`config.mk`:
```
export PLATFORM = ihp-sg13g2
export DESIGN_NAME = alu_seq
export DESIGN_NICKNAME = d
export VERILOG_FILES = /design/src/rtl/alu_seq.sv
export SDC_FILE = /design/constraint.sdc
export NUM_CORES = 1
export LEC_CHECK = 0
export BUFFER_PORTS_ARGS = -buffer_cell sg13g2_buf_4
export CAP_MARGIN = 10
export CORE_ASPECT_RATIO = 1.1
export CORE_UTILIZATION = 25
export CTS_BUF_LIST = sg13g2_buf_8
export DETAILED_ROUTE_END_ITERATION = 8
export HOLD_SLACK_MARGIN = 0.02
export PLACE_DENSITY = 0.43
export SETUP_SLACK_MARGIN = 0.02
export SYNTH_ARGS = -nofsm -noshare
export SYNTH_HDL_FRONTEND = slang
export SYNTH_SLANG_ARGS = --single-unit
```
`constraint.sdc`:
```
create_clock -name clk -period 7.6 [get_ports clk]
set_clock_uncertainty 0.05 [all_clocks]
set_input_delay 0.38 -clock clk [delete_from_list [all_inputs] [get_ports clk]]
set_output_delay 0.38 -clock clk [all_outputs]
set_load 0.1 [all_outputs]
```
`src/rtl/alu_seq.sv`:
```
// alu_seq: registered ALU with single-cycle ops and a shared iterative MUL/DIV/MOD engine.
// Define ALU_SIGNED_EN to make opcode 1111 an arithmetic shift right and SLT a signed compare.
module alu_seq #(
  parameter int WIDTH   = 32,
  parameter int SHAMT_W = 5,
  parameter int CNT_W   = 6
) (
  input  logic               clk,
  input  logic               rst_n,
  input  logic               start,
  input  logic [3:0]         cu_aluOp,
  input  logic [WIDTH-1:0]   data1,
  input  logic [WIDTH-1:0]   data2,
  input  logic [SHAMT_W-1:0] shamt,
  output logic               busy,
  output logic               done,
  output logic [WIDTH-1:0]   aluOut,
  output logic               zero,
  output logic               negative,
  output logic               div_zero
);

  typedef enum logic [1:0] {
    ST_IDLE = 2'd0,
    ST_MUL  = 2'd1,
    ST_DIV  = 2'd2
  } state_t;

  localparam logic [3:0] OP_PASS = 4'b0000;
  localparam logic [3:0] OP_ADD  = 4'b0001;
  localparam logic [3:0] OP_SUB  = 4'b0010;
  localparam logic [3:0] OP_INC  = 4'b0011;
  localparam logic [3:0] OP_DEC  = 4'b0100;
  localparam logic [3:0] OP_AND  = 4'b0101;
  localparam logic [3:0] OP_OR   = 4'b0110;
  localparam logic [3:0] OP_XOR  = 4'b0111;
  localparam logic [3:0] OP_NOT  = 4'b1000;
  localparam logic [3:0] OP_SHL  = 4'b1001;
  localparam logic [3:0] OP_SHR  = 4'b1010;
  localparam logic [3:0] OP_SLT  = 4'b1011;
  localparam logic [3:0] OP_MUL  = 4'b1100;
  localparam logic [3:0] OP_DIV  = 4'b1101;
  localparam logic [3:0] OP_MOD  = 4'b1110;
  localparam logic [3:0] OP_ASR  = 4'b1111;

  localparam logic [WIDTH-1:0] ZERO_W = {WIDTH{1'b0}};
  localparam logic [WIDTH-1:0] ONES_W = {WIDTH{1'b1}};
  localparam logic [WIDTH-1:0] ONE_W  = {{(WIDTH-1){1'b0}}, 1'b1};

  function automatic logic [WIDTH-1:0] alu_op(
    input logic [3:0]         op,
    input logic [WIDTH-1:0]   a,
    input logic [WIDTH-1:0]   b,
    input logic [SHAMT_W-1:0] sh
  );
    logic [WIDTH-1:0] r;
    case (op)
      OP_PASS: r = a;
      OP_ADD:  r = a + b;
      OP_SUB:  r = a - b;
      OP_INC:  r = a + ONE_W;
      OP_DEC:  r = a - ONE_W;
      OP_AND:  r = a & b;
      OP_OR:   r = a | b;
      OP_XOR:  r = a ^ b;
      OP_NOT:  r = ~a;
      OP_SHL:  r = a << sh;
      OP_SHR:  r = a >> sh;
`ifdef ALU_SIGNED_EN
      OP_SLT:  r = ($signed(a) < $signed(b)) ? ONE_W : ZERO_W;
      OP_ASR:  r = WIDTH'($signed(a) >>> sh);
`else
      OP_SLT:  r = (a < b) ? ONE_W : ZERO_W;
      OP_ASR:  r = ZERO_W;
`endif
      default: r = ZERO_W;
    endcase
    return r;
  endfunction

  state_t           state_r, state_n;
  logic [CNT_W-1:0] cnt_r, cnt_n;
  // eng_a: multiplicand / divisor; eng_b: multiplier / quotient; acc: product / remainder
  logic [WIDTH-1:0] eng_a_r, eng_a_n;
  logic [WIDTH-1:0] eng_b_r, eng_b_n;
  logic [WIDTH-1:0] acc_r, acc_n;
  logic             is_mod_r, is_mod_n;
  logic             busy_n, done_n, zero_n, negative_n, div_zero_n;
  logic [WIDTH-1:0] alu_out_n;
  logic             complete_s, dz_s;
  logic [WIDTH-1:0] result_s;
  logic [WIDTH:0]   rem_sh_s;
  logic             rem_ge_s;
  logic [WIDTH-1:0] rem_sub_s;

  // Next-state, engine datapath and result/flag update.
  always_comb begin
    state_n    = state_r;
    cnt_n      = cnt_r;
    eng_a_n    = eng_a_r;
    eng_b_n    = eng_b_r;
    acc_n      = acc_r;
    is_mod_n   = is_mod_r;
    complete_s = 1'b0;
    dz_s       = 1'b0;
    result_s   = ZERO_W;
    rem_sh_s   = {acc_r, eng_b_r[WIDTH-1]};
    rem_ge_s   = (rem_sh_s >= {1'b0, eng_a_r});
    rem_sub_s  = rem_sh_s[WIDTH-1:0] - eng_a_r;

    case (state_r)
      ST_IDLE: begin
        if (start) begin
          if (cu_aluOp == OP_MUL) begin
            eng_a_n = data1;
            eng_b_n = data2;
            acc_n   = ZERO_W;
            cnt_n   = CNT_W'(WIDTH);
            state_n = ST_MUL;
          end else if ((cu_aluOp == OP_DIV) || (cu_aluOp == OP_MOD)) begin
            if (data2 == ZERO_W) begin
              complete_s = 1'b1;
              dz_s       = 1'b1;
              result_s   = (cu_aluOp == OP_DIV) ? ONES_W : data1;
            end else begin
              eng_a_n  = data2;
              eng_b_n  = data1;
              acc_n    = ZERO_W;
              is_mod_n = (cu_aluOp == OP_MOD);
              cnt_n    = CNT_W'(WIDTH);
              state_n  = ST_DIV;
            end
          end else begin
            complete_s = 1'b1;
            result_s   = alu_op(cu_aluOp, data1, data2, shamt);
          end
        end else begin
          state_n = ST_IDLE;
        end
      end
      ST_MUL: begin
        acc_n   = acc_r + (eng_b_r[0] ? eng_a_r : ZERO_W);
        eng_a_n = eng_a_r << 1;
        eng_b_n = eng_b_r >> 1;
        cnt_n   = cnt_r - CNT_W'(1);
        if (cnt_r == CNT_W'(1)) begin
          complete_s = 1'b1;
          result_s   = acc_n;
          state_n    = ST_IDLE;
        end else begin
          state_n = ST_MUL;
        end
      end
      ST_DIV: begin
        // Restoring step: keep the shifted remainder when the trial subtract would go negative
        acc_n   = rem_ge_s ? rem_sub_s : rem_sh_s[WIDTH-1:0];
        eng_b_n = {eng_b_r[WIDTH-2:0], rem_ge_s};
        cnt_n   = cnt_r - CNT_W'(1);
        if (cnt_r == CNT_W'(1)) begin
          complete_s = 1'b1;
          result_s   = is_mod_r ? acc_n : eng_b_n;
          state_n    = ST_IDLE;
        end else begin
          state_n = ST_DIV;
        end
      end
      default: begin
        state_n = ST_IDLE;
      end
    endcase

    busy_n = (state_n != ST_IDLE);
    if (complete_s) begin
      done_n     = 1'b1;
      alu_out_n  = result_s;
      zero_n     = (result_s == ZERO_W);
      negative_n = result_s[WIDTH-1];
      div_zero_n = dz_s;
    end else begin
      done_n     = 1'b0;
      alu_out_n  = aluOut;
      zero_n     = zero;
      negative_n = negative;
      div_zero_n = div_zero;
    end
  end

  // State, engine and output registers.
  always_ff @(posedge clk or negedge rst_n) begin
    if (!rst_n) begin
      state_r  <= ST_IDLE;
      cnt_r    <= {CNT_W{1'b0}};
      eng_a_r  <= ZERO_W;
      eng_b_r  <= ZERO_W;
      acc_r    <= ZERO_W;
      is_mod_r <= 1'b0;
      busy     <= 1'b0;
      done     <= 1'b0;
      aluOut   <= ZERO_W;
      zero     <= 1'b1;
      negative <= 1'b0;
      div_zero <= 1'b0;
    end else begin
      state_r  <= state_n;
      cnt_r    <= cnt_n;
      eng_a_r  <= eng_a_n;
      eng_b_r  <= eng_b_n;
      acc_r    <= acc_n;
      is_mod_r <= is_mod_n;
      busy     <= busy_n;
      done     <= done_n;
      aluOut   <= alu_out_n;
      zero     <= zero_n;
      negative <= negative_n;
      div_zero <= div_zero_n;
    end
  end

endmodule

```
# Word-level counts from Yosys, hierarchy flattened
# Cells that the tools add are included.
[word_totals]
in_bits = 76
regBits = 142
output_inout_bits = 37
wordCells = 114
[classes]
order_cmp = 2
shift = 2
reduce_logical = 14
muxes = 51
n_addsub = 7
bitwise = 6
eq_ne = 20
[ops]
columns = ["op", "count"]
rows = [
  ["$mux W32", 22],
  ["$pmux W32 S12", 1],
  ["$pmux W32 S3", 3],
  ["$add A32 B32 Y32", 2],
  ["$logic_not A32 Y1", 2],
  ["$pmux W32 S2", 1],
  ["$sub A32 B32 Y32", 2],
  ["$ge A33 B32 Y1", 1],
  ["$add A32 B1 Y32 const B", 1],
  ["$and A32 B32 Y32", 1],
  ["$lt A32 B32 Y1", 1],
  ["$not A32 Y32", 1],
  ["$or A32 B32 Y32", 1],
  ["$shl A32 B5 Y32", 1],
  ["$shr A32 B5 Y32", 1],
  ["$sub A32 B1 Y32 const B", 1],
  ["$xor A32 B32 Y32", 1],
  ["$eq A4 B4 Y1 const B", 7],
  ["$mux W6", 4],
  ["$eq A4 B3 Y1 const B", 4],
  ["$mux W1", 12],
  ["$pmux W6 S2", 1],
  ["$reduce_and A4 Y1", 3],
  ["$mux W2", 5],
  ["18 further kinds", 23],
]

# Longest topological paths before layout
# Gate-level depths: netlist of the first run.
[depth]
depth_word = 8
depth_mapped = 26
mapped_depth_nobuf = 17

# Least setup slack after synthesis of the first run
# Ideal clock, no wire load.
[synth_timing]
path_type = "input to register"
from = "input shamt[0]"
to = "register zero"
required_time_ns = 7.411
cell_stages = 15
setup_time_ns = 0.139
t_arrival_ns = 3.206
path_buffers = 4
path_slack_ns = 4.206
path_cell_list = "buf_1 -> buf_1 -> buf_1 -> buf_1 -> mux4_1 -> mux4_1 -> a221oi_1 -> nand3_1 -> a22oi_1 -> o21ai_1 -> a221oi_1 -> nand4_1 -> nor4_2 -> and4_1 -> nand4_1"
[synth_via]
elab_chain_cells = 7
word_cells_on_any_way = 8
classes_between = "shift (2); mux (5); reduce/logical (1)"
[synth_rtl]
columns = ["item", "line", "rtl"]
rows = [
  ["start: declaration", "14", "input logic [SHAMT_W-1:0] shamt,"],
  ["$shr A32 B5 Y32 or $shl A32 B5 Y32 (tied branches)", "68, 67", ""],
  ["$pmux W32 S12 (*)", "57", "case (op)"],
  ["$mux W32 (*)", "120", "end else if ((cu_aluOp == OP_DIV) || (cu_aluOp == OP_MOD)) begin"],
  ["$mux W32 (*)", "114", "if (cu_aluOp == OP_MUL) begin"],
  ["$mux W32 (*)", "113", "if (start) begin"],
  ["$pmux W32 S3 (*)", "111", "case (state_r)"],
  ["$logic_not A32 Y1 (*)", "176", "zero_n = (result_s == ZERO_W);"],
  ["end signal: assignment", "213", "zero <= zero_n;"],
  ["end: declaration", "18", "output logic zero,"],
]
# Every way passes the cells marked *; elsewhere a longest branch is shown, timed or not.
# A chain may end at the register's enable or synchronous reset.

# Worst setup path after layout of the first run
[layout_timing]
from = "register eng_a_r[2]"
to = "register zero"
[layout_via]
elab_chain_cells = 6
word_cells_on_any_way = 10
classes_between = "add/sub (2); order compare (1); mux (6); reduce/logical (1)"
[layout_rtl]
columns = ["item", "line", "rtl"]
rows = [
  ["start: declaration", "84", "logic [WIDTH-1:0] eng_a_r, eng_a_n;"],
  ["start signal: assignment", "206", "eng_a_r <= eng_a_n;"],
  ["$sub A32 B32 Y32 or $ge A33 B32 Y1 (tied branches)", "109, 108", ""],
  ["$mux W32", "156", "acc_n = rem_ge_s ? rem_sub_s : rem_sh_s[WIDTH-1:0];"],
  ["$mux W32", "161", "result_s = is_mod_r ? acc_n : eng_b_n;"],
  ["$mux W32", "159", "if (cnt_r == CNT_W'(1)) begin"],
  ["$pmux W32 S3 (*)", "111", ""],
  ["$logic_not A32 Y1 (*)", "176", ""],
]
# Marks and branches as above.

==> results of run 1 <==
## cell usage after synthesis (2+ instances only)
| library cell | instances |
|---|---|
| nor2b_1 | 59 |
| and4_1 | 10 |
| buf_8 | 13 |
| nand2_1 | 448 |
| nand3_1 | 182 |
| a221oi_1 | 144 |
| dfrbpq_1 | 141 |
| a21o_1 | 47 |
| or3_1 | 12 |
| nand2b_1 | 96 |
| or4_1 | 18 |
| a22oi_1 | 116 |
| nand2_2 | 5 |
| mux4_1 | 68 |
| nor3_1 | 91 |
| nor4_2 | 10 |
| nand4_1 | 49 |
| nor2_1 | 291 |
| nor4_1 | 45 |
| buf_4 | 37 |
| buf_2 | 74 |
| buf_16 | 8 |
| or3_2 | 2 |
| and3_1 | 29 |
| o21ai_1 | 407 |
| mux2_1 | 129 |
| a21oi_2 | 4 |
| or2_1 | 30 |
| xnor2_1 | 175 |
| xor2_1 | 81 |
| inv_1 | 159 |
| nand3b_1 | 18 |
| and2_1 | 86 |
| a21oi_1 | 283 |
| nor3_2 | 4 |
| buf_1 | 398 |
## stage by stage
step	util (%)	cell area, um^2	setup slack, ns	total power [mW]	hold slack, ns
finish	25.99	45730	2.965	6.459	0.2253
CTS	25.99	45730	2.987	6.450	0.1788
global placement	25.29	44510	2.699	5.706	0.2522
detailed placement	25.29	44510	2.708	5.684	0.2506
floorplan	-	44350	4.206	4.642	0.2413
global route	25.99	45730	2.626	6.923	0.1741
## registers in the layout (all words and copies together), names as in the netlist
register,flops
eng_b_r,32
acc_r,32
busy,1
eng_a_r,32
div_zero,1
state_r,2
aluOut,32
is_mod_r,1
zero,1
cnt_r,6
done,1
## report_power, final
group	internal (mW)	switching (mW)
Clock	0.477	0.270
Sequential	1.50	0.280
Combinational	1.41	2.51
## how the worst max path moves through the flow
stage,endpoint,from,cells after the start,slack [ns]
after CTS,zero,eng_a_r[2],20,2.99
after global routing,zero,eng_a_r[2],20,2.63
after floorplan,zero,shamt[0],15,4.21
after detailed placement,zero,shamt[0],20,2.71
after global placement,zero,shamt[0],20,2.70
final,zero,eng_a_r[2],20,2.96
## cell families after synthesis
| kind of cell | count (synthesis) | synth area share (%) |
|---|---|---|
| compound gates | 1001 | 23.15 |
| xor+xnor | 256 | 8.380 |
| buf+inv | 691 | 12.74 |
| flops | 141 | 15.58 |
| mux | 198 | 11.17 |
| simple gates | 1486 | 28.99 |
## area by class of cell
type	count	share of cell area [%]
repair buffers	566	10.77
flip-flops and latches	141	15.10
clock inverters	13	0.1547
inverters	161	1.932
multi-input cells	2941	69.51
clock buffers	49	2.527
## routing by layer
metal | up-vias | wire length, um | global-route usage (%)
Metal2 | 13310 | 76540 | 22.49
Metal3 | 957 | 68350 | 14.94
Metal5 | - | 112 | 0
Metal1 | 13470 | - | -
Metal4 | 15 | 8845 | 0.5010
==> results.toml, run 1 <==
[status]
status = "finished, violations left"
violations = "fanout limit"

[global_route]
grt_max_degree = 17
grt_pass1_wl_um = 220100
grt_pass1_vias = 27260
antenna_found_initial = 0
grt-ovfl-total = 0
track_usage_pct = 9.319

[critical_path]
rrSetupSlack_ns = 2.96
slowest_stage = "a221oi_1"
critPathLaunchType = "register"
arrival_ns = 4.76
critical_path.max_fanout = 8
cp_cell_sequence = "buf_1, nand2b_1, a21oi_1, a21o_1, a221oi_1, a21o_1, a21o_1, o21ai_1, a221oi_1, o21ai_1, buf_1, buf_1, nand4_1, nand4_1, nor4_1, and4_1, nand4_1, nor4_2, and4_1, nand4_1"
worstPathRequired_ns = 7.73
crit_path_end_kind = "register"
r2r-start = "eng_a_r[2]"
critPathBufInv = 3
worstRegToRegCells = 20
max_stage_delay_ns = 0.47
path_delay_family = "compound AO/OA/AOI/OAI gates"
crit_top_cell = "nand4_1"
worstSetupPathType = "reg2reg"
r2r-end = "zero"

[cells_and_area]
stdcell_count = 3871
antenna_cells = 0
final_common_cell = "buf_1"
layout-drive-gt1-share_pct = 4.960
multi_input_area_um2 = 31790
regArea_um2 = 6907
layout_common_cells = "buf_1, nand2_1, o21ai_1"
fin_nets = 3936
area_delta_synth_final_pct = 3.122
n_fill_cell = 12620

[pwr]
vdd_drop_max_mv = 9.260
power_per_cell_area_nw_per_um2 = 141.2
p_leak_nw = 8243

[synthesis]
ys_ff_latch = 141
synth_cells = 3773
synth_cell_types = 40
syn_nets = 3849
ys_top_cells_by_area = "dfrbpq_1, o21ai_1, nand2_1"
ys.flop_type = "dfrbpq_1"
avgSynthCellArea_um2 = 11.75
seq_area_frac_synth_pct = 15.58
netlist_area_um2 = 44350
synth_top_cell_area_share_pct = 15.58
synth_top_area_cell = "dfrbpq_1"
yosysWarnings = 1

[sta]
slew_viol_final = 0
tightest_slew_ns = 0.8050
drv_fanout = 1
setup_tns_ns = 0
rsz0062_at_grt = "no"
slew_headroom_pct = 67.90
layout_min_cycle_time_ns = 4.635
hold_violations = 0
setup_violations = 0
period_share_pct = 60.99
max_freq_mhz = 215.7

[routing]
drc = 0
initialDrtViolationCount = 2068
wl_um = 153800
drtPass1Iterations = 5
antenna_left = 0
dr_total_vias = 27760
detail_route.wl_per_cell_um = 39.74
viasPerCell = 7.170

[floorplanning]
rows = 116
die_h_um = 476.7
coreArea_um2 = 176000
initial_core_util_pct = 25.20
fp.dieArea_um2 = 208100
io_pins = 113
nWellTaps = 0
die_w_um = 436.6

[cts]
cts_hold_buf = 0
cts_made_buffers = 49
post_cts_resized = 0
cts_sinks = 141
clk_pin_slew_ns = 0.03
clk_path_buf_depth = 3
clk_latency_ns = 0.33
htree_num_levels = 5
cts_tree = "done"
cts_root_buffer = "buf_8"
cts_setup_buffers = 0

[place]
dp.cells = 3809
place_hpwl_um = 130000
gp_congestion = 0.5061
io_buffers = 112

[run]
cap_violations = 0

[worst_hold_path]
worstHoldPathType = "in2async"
No activity file was read; power rests on OpenSTA's default activity.
==> run 2, diff against run 1 <==
==> constraint.sdc (replaced) <==
create_clock -name clk -period 4.6 [get_ports clk]
set_clock_uncertainty 0.05 [all_clocks]
set_input_delay 0.23 -clock clk [delete_from_list [all_inputs] [get_ports clk]]
set_output_delay 0.23 -clock clk [all_outputs]
set_load 0.1 [all_outputs]
==> run 2 against run 1 <==
Net effect: the run still ends with fanout limit unresolved; count of clock-buffer cells in the layout stayed put; flip-flop and latch count stayed put; first-iteration DRC count is 5.6% lower; utilization is 0.19 points higher; cell count is 1.1% higher; non-clock buffer count is 40 higher; total power is 66% higher; global-route usage hardly changed; sequential power is 65% higher; combinational power is 67% higher; routed wire length is 0.21% lower; register-to-register slack worse by 2.5 ns; critical path type unchanged; largest cell class unchanged; largest power group unchanged; highest routed layer unchanged.
==> results.toml, run 2 (synthesis gave the netlist of run 1 again) <==
[sta]
tightest_slew_ns = 0.6859
hold_violations = 0
period_share_pct = 89.38
holdWs_ns = 0.1195
slew_headroom_pct = 72.64
worst_slack_ns = 0.4887
slew_viol_final = 0
setup_tns_ns = 0
rsz0062_at_grt = "no"
layout_min_cycle_time_ns = 4.111
max_freq_mhz = 243.2
drv_fanout = 1
setup_violations = 0

[cells_and_area]
final_common_cell = "buf_1"
area_delta_synth_final_pct = 3.862
n_fill_cell = 12680
layout_common_cells = "buf_1, nand2_1, o21ai_1"
fin_nets = 3976
design_area_um2 = 46060
layout-drive-gt1-share_pct = 5.165
regArea_um2 = 6907
fin_util_pct = 26.18
multi_input_area_um2 = 31790
stdcell_count = 3912

[place]
gp_congestion = 0.5149
dp.cells = 3847
pre_cts_slack_ns = 0.2957
io_buffers = 112
place_hpwl_um = 129700
placed_area_um2 = 44800

[routing]
dr_total_vias = 27950
antenna_left = 0
detail_route.wl_per_cell_um = 39.24
drtPass1Iterations = 7
dr_wl_metal4_um = 8876
drc = 0
wl_um = 153500
viasPerCell = 7.143
initialDrtViolationCount = 1953
metal2_length_um = 75830
route.metal3.wl_um = 68750

[worst_hold_path]
worstHoldPathType = "in2async"

[cts]
clk_path_buf_depth = 3
cts_sinks = 141
htree_num_levels = 5
cts_made_buffers = 49
clk_pin_slew_ns = 0.03
post_cts_resized = 0
cts_tree = "done"
cts_root_buffer = "buf_8"
clk_latency_ns = 0.32

[floorplanning]
coreArea_um2 = 176000
rows = 116
io_pins = 113
fp.dieArea_um2 = 208100
nWellTaps = 0
die_w_um = 436.6
die_h_um = 476.7
initial_core_util_pct = 25.20

[critical_path]
critPathLaunchType = "register"
critical_path.max_fanout = 7
worstPathRequired_ns = 4.73
arrival_ns = 4.24
worstSetupPathType = "reg2reg"
crit_path_end_kind = "register"

[global_route]
grt_use_metal4_pct = 0.5565
globalRoute.busiestLayer = "Metal2"
grtUsagemetal3_pct = 15.00
grt_pass1_vias = 27250
grt_pass1_wl_um = 220400
grt-ovfl-total = 0
track_usage_pct = 9.334
gr-usage-metal2_pct = 22.43
antenna_found_initial = 0
grt_max_degree = 17

[pwr]
vdd_drop_max_mv = 11.23
p_leak_nw = 8208
power_mw = 10.73
power_per_cell_area_nw_per_um2 = 232.9

[run]
cap_violations = 0

[status]
status = "finished, violations left"
violations = "fanout limit"
run 2: changes by cell type in the layout (fill, tap and decap cells not counted), sizes merged:
cell       before  now
buf           615  655
antennanp       0    1
run 2: layout make-up:
class                      count  area share [%]
antenna                        1         0.01182
timing repair buffer         606           11.39
clock buffer                  49           2.509
inverter                     161           1.918
clock inverter                13          0.1536
multi-input combinational   2941           69.02
sequential                   141           15.00
run 2: report_power, final:
group	switching [mW]	internal, mW
clock network	0.464	0.788
logic	4.15	2.38
registers	0.454	2.48
run 2: per-layer routing:
layer / part of all wire [%] / vias up
Metal4: 5.8 / 6
Metal2: 49 / 13470
Metal5: 0.041 / -
Metal1: - / 13540
Metal3: 45 / 928
run 2: repair_timing:
| action | 4_1_cts | 5_1_grt |
|---|---|---|
| hold buffers | 0 | 0 |
| endpoints found under the setup margin | 0 | 1 |
| setup buffers | 0 | 2 |
run 2: path summary, 6_finish.rpt:
path	from	endpoint	slack [ns]	cells past startpoint
max in group asynchronous	rst_n	cnt_r[2]	3.29	5
min in group clk	data1[5]	eng_a_r[5]	0.23	5
worst min-delay path	rst_n	acc_r[6]	0.12	1
worst min register to register	eng_a_r[25]	eng_a_r[26]	0.25	2
worst max-delay path	eng_b_r[31]	zero	0.49	18
worst max register to register	eng_b_r[31]	zero	0.49	18
run 2: worst max-delay path: stages (launching register included):
cell	delay, ns
dfrbpq_1	0.26
nor2b_1	0.20
a221oi_1	0.12
a21o_1	0.16
a221oi_1	0.25
a21o_1	0.30
a21o_1	0.21
a221oi_1	0.13
a221oi_1	0.26
o21ai_1	0.19
nor2_1	0.33
buf_1	0.20
or4_1	0.12
and3_1	0.17
and3_1	0.23
nand4_1	0.30
nor4_2	0.18
and4_1	0.19
nand4_1	0.11
==> run 3, diff against run 2 <==
==> constraint.sdc (replaced) <==
create_clock -name clk -period 4.6 [get_ports clk]
set_clock_uncertainty 0.05 [all_clocks]
set_input_delay 0.92 -clock clk [delete_from_list [all_inputs] [get_ports clk]]
set_output_delay 0.92 -clock clk [all_outputs]
set_load 0.1 [all_outputs]
==> run 3 against run 2 <==
Net effect: the flow still finishes with violations (fanout limit); routed wire length grew 0.23%; critical path depth grew 3; non-clock buffer count grew 69; total power grew 0.53%; sequential power is essentially flat; clock power is essentially flat; register-to-register slack lost 0.16 ns; via count grew 1.2%; global-route usage is essentially flat; critical endpoint unchanged; largest cell class unchanged.
==> results.toml, run 3 (synthesis gave the netlist of run 1 again) <==
[sta]
max_freq_mhz = 233.9
tightest_slew_ns = 0.6554
rsz0062_at_grt = "no"
slew_headroom_pct = 73.86
setup_violations = 0
layout_min_cycle_time_ns = 4.276
period_share_pct = 92.96
drv_fanout = 1
hold_violations = 0
slew_viol_final = 0

[global_route]
track_usage_pct = 9.297
grt_max_degree = 17
grt-ovfl-total = 0
grt_pass1_wl_um = 219600
grt_pass1_vias = 27450
antenna_found_initial = 0

[critical_path]
arrival_ns = 4.40
critPathLaunchType = "register"
rrSetupSlack_ns = 0.32
r2r-end = "zero"
worstRegToRegCells = 21
worstPathRequired_ns = 4.72
crit_path_end_kind = "register"
critical_path.max_fanout = 8
r2r-start = "eng_b_r[31]"
worstSetupPathType = "reg2reg"

[run]
cap_violations = 0

[worst_hold_path]
min_to = "aluOut[16]"
min_from = "aluOut[16]"
holdPathStages = 2
worstHoldPathType = "reg2reg"

[routing]
drtPass1Iterations = 5
drc = 0
antenna_left = 0
viasPerCell = 7.105
wl_um = 153900
detail_route.wl_per_cell_um = 38.66
initialDrtViolationCount = 2167
dr_total_vias = 28280

[floorplanning]
die_h_um = 476.7
die_w_um = 436.6
fp.dieArea_um2 = 208100
io_pins = 113
rows = 116
initial_core_util_pct = 25.20
nWellTaps = 0
coreArea_um2 = 176000

[cts]
clk_latency_ns = 0.32
cts_sinks = 141
cts_hold_buf = 0
htree_num_levels = 5
cts_root_buffer = "buf_8"
clk_pin_slew_ns = 0.03
cts_made_buffers = 49
cts_tree = "done"
clk_path_buf_depth = 3

[place]
io_buffers = 112
dp.cells = 3914
place_hpwl_um = 130800
gp_congestion = 0.5059

[pwr]
vdd_drop_max_mv = 13.88
power_mw = 10.78
power_per_cell_area_nw_per_um2 = 231.0
p_leak_nw = 8186

[status]
status = "finished, violations left"
violations = "fanout limit"

[cells_and_area]
area_delta_synth_final_pct = 5.261
fin_nets = 4045
stdcell_count = 3980
final_common_cell = "buf_1"
multi_input_area_um2 = 31800
antenna_cells = 0
regArea_um2 = 6907
layout-drive-gt1-share_pct = 5.779
n_fill_cell = 12620
layout_common_cells = "buf_1, nand2_1, o21ai_1"
==> run 3: power breakdown <==
group | internal [mW] | switching, mW
logic | 2.42 | 4.18
registers | 2.48 | 0.451
clock network | 0.788 | 0.456
total | 5.68 | 5.09
==> run 3: final cells by class <==
class                      count  area share, %
timing repair buffer         675          12.55
inverter                     161          1.893
clock buffer                  49          2.476
sequential                   141          14.80
clock inverter                13         0.1516
multi-input combinational   2941          68.13
==> run 3: worst max path at each step <==
| stage | startpoint | to | slack, ns | cells after the start |
|---|---|---|---|---|
| floorplan | shamt[0] | zero | 0.67 | 15 |
| global placement | data2[3] | zero | -0.15 | 20 |
| detailed placement | data2[3] | zero | -0.19 | 20 |
| CTS | data2[3] | zero | 0.20 | 20 |
| global route | acc_r[1] | zero | 0.02 | 21 |
| finish | eng_b_r[31] | zero | 0.32 | 21 |
==> run 3: repair_timing <==
action | 4_1_cts | 5_1_grt
setup endpoints to repair | 0 | 1
setup buffers | 0 | 4
gates resized for setup | 0 | 2
==> run 3: worst max-delay path, stage by stage, from the launching register on <==
cell and delay [ns]:
dfrbpq_1 0.23, nand2b_1 0.18, nor2_1 0.17, a22oi_1 0.13, a221oi_1 0.30, a21o_1 0.29
a21o_1 0.24, a221oi_1 0.17, a221oi_1 0.31, o21ai_1 0.23, buf_8 0.15, buf_4 0.11
buf_1 0.16, and3_1 0.12, a21o_1 0.11, nor4_1 0.16, and4_1 0.27, nand4_1 0.18
buf_2 0.13, nor4_2 0.14, and4_1 0.18, nand4_1 0.11
==> run 3: layer usage <==
metal   global-route usage, %  vias to the layer above  routed length, um
Metal5                      0                        -                 36
Metal2                  22.73                    13560              76190
Metal1                      -                    13680                  -
Metal4                 0.4575                        6               9808
Metal3                  14.71                     1036              67840
==> run 3: metrics by stage <==
stage | TNS, ns | instance area [um^2] | utilization (%) | hold slack, ns | setup slack, ns
CTS | 0 | 46630 | 26.50 | 0.2550 | 0.1968
floorplan | 0 | 44350 | - | 0.2413 | 0.6657
detailed placement | -0.1885 | 45400 | 25.80 | 0.2456 | -0.1885
finish | 0 | 46680 | 26.53 | 0.2490 | 0.3239
global route | 0 | 46680 | 26.53 | 0.2692 | 0.02416
global placement | -0.1518 | 45400 | 25.80 | 0.2500 | -0.1518
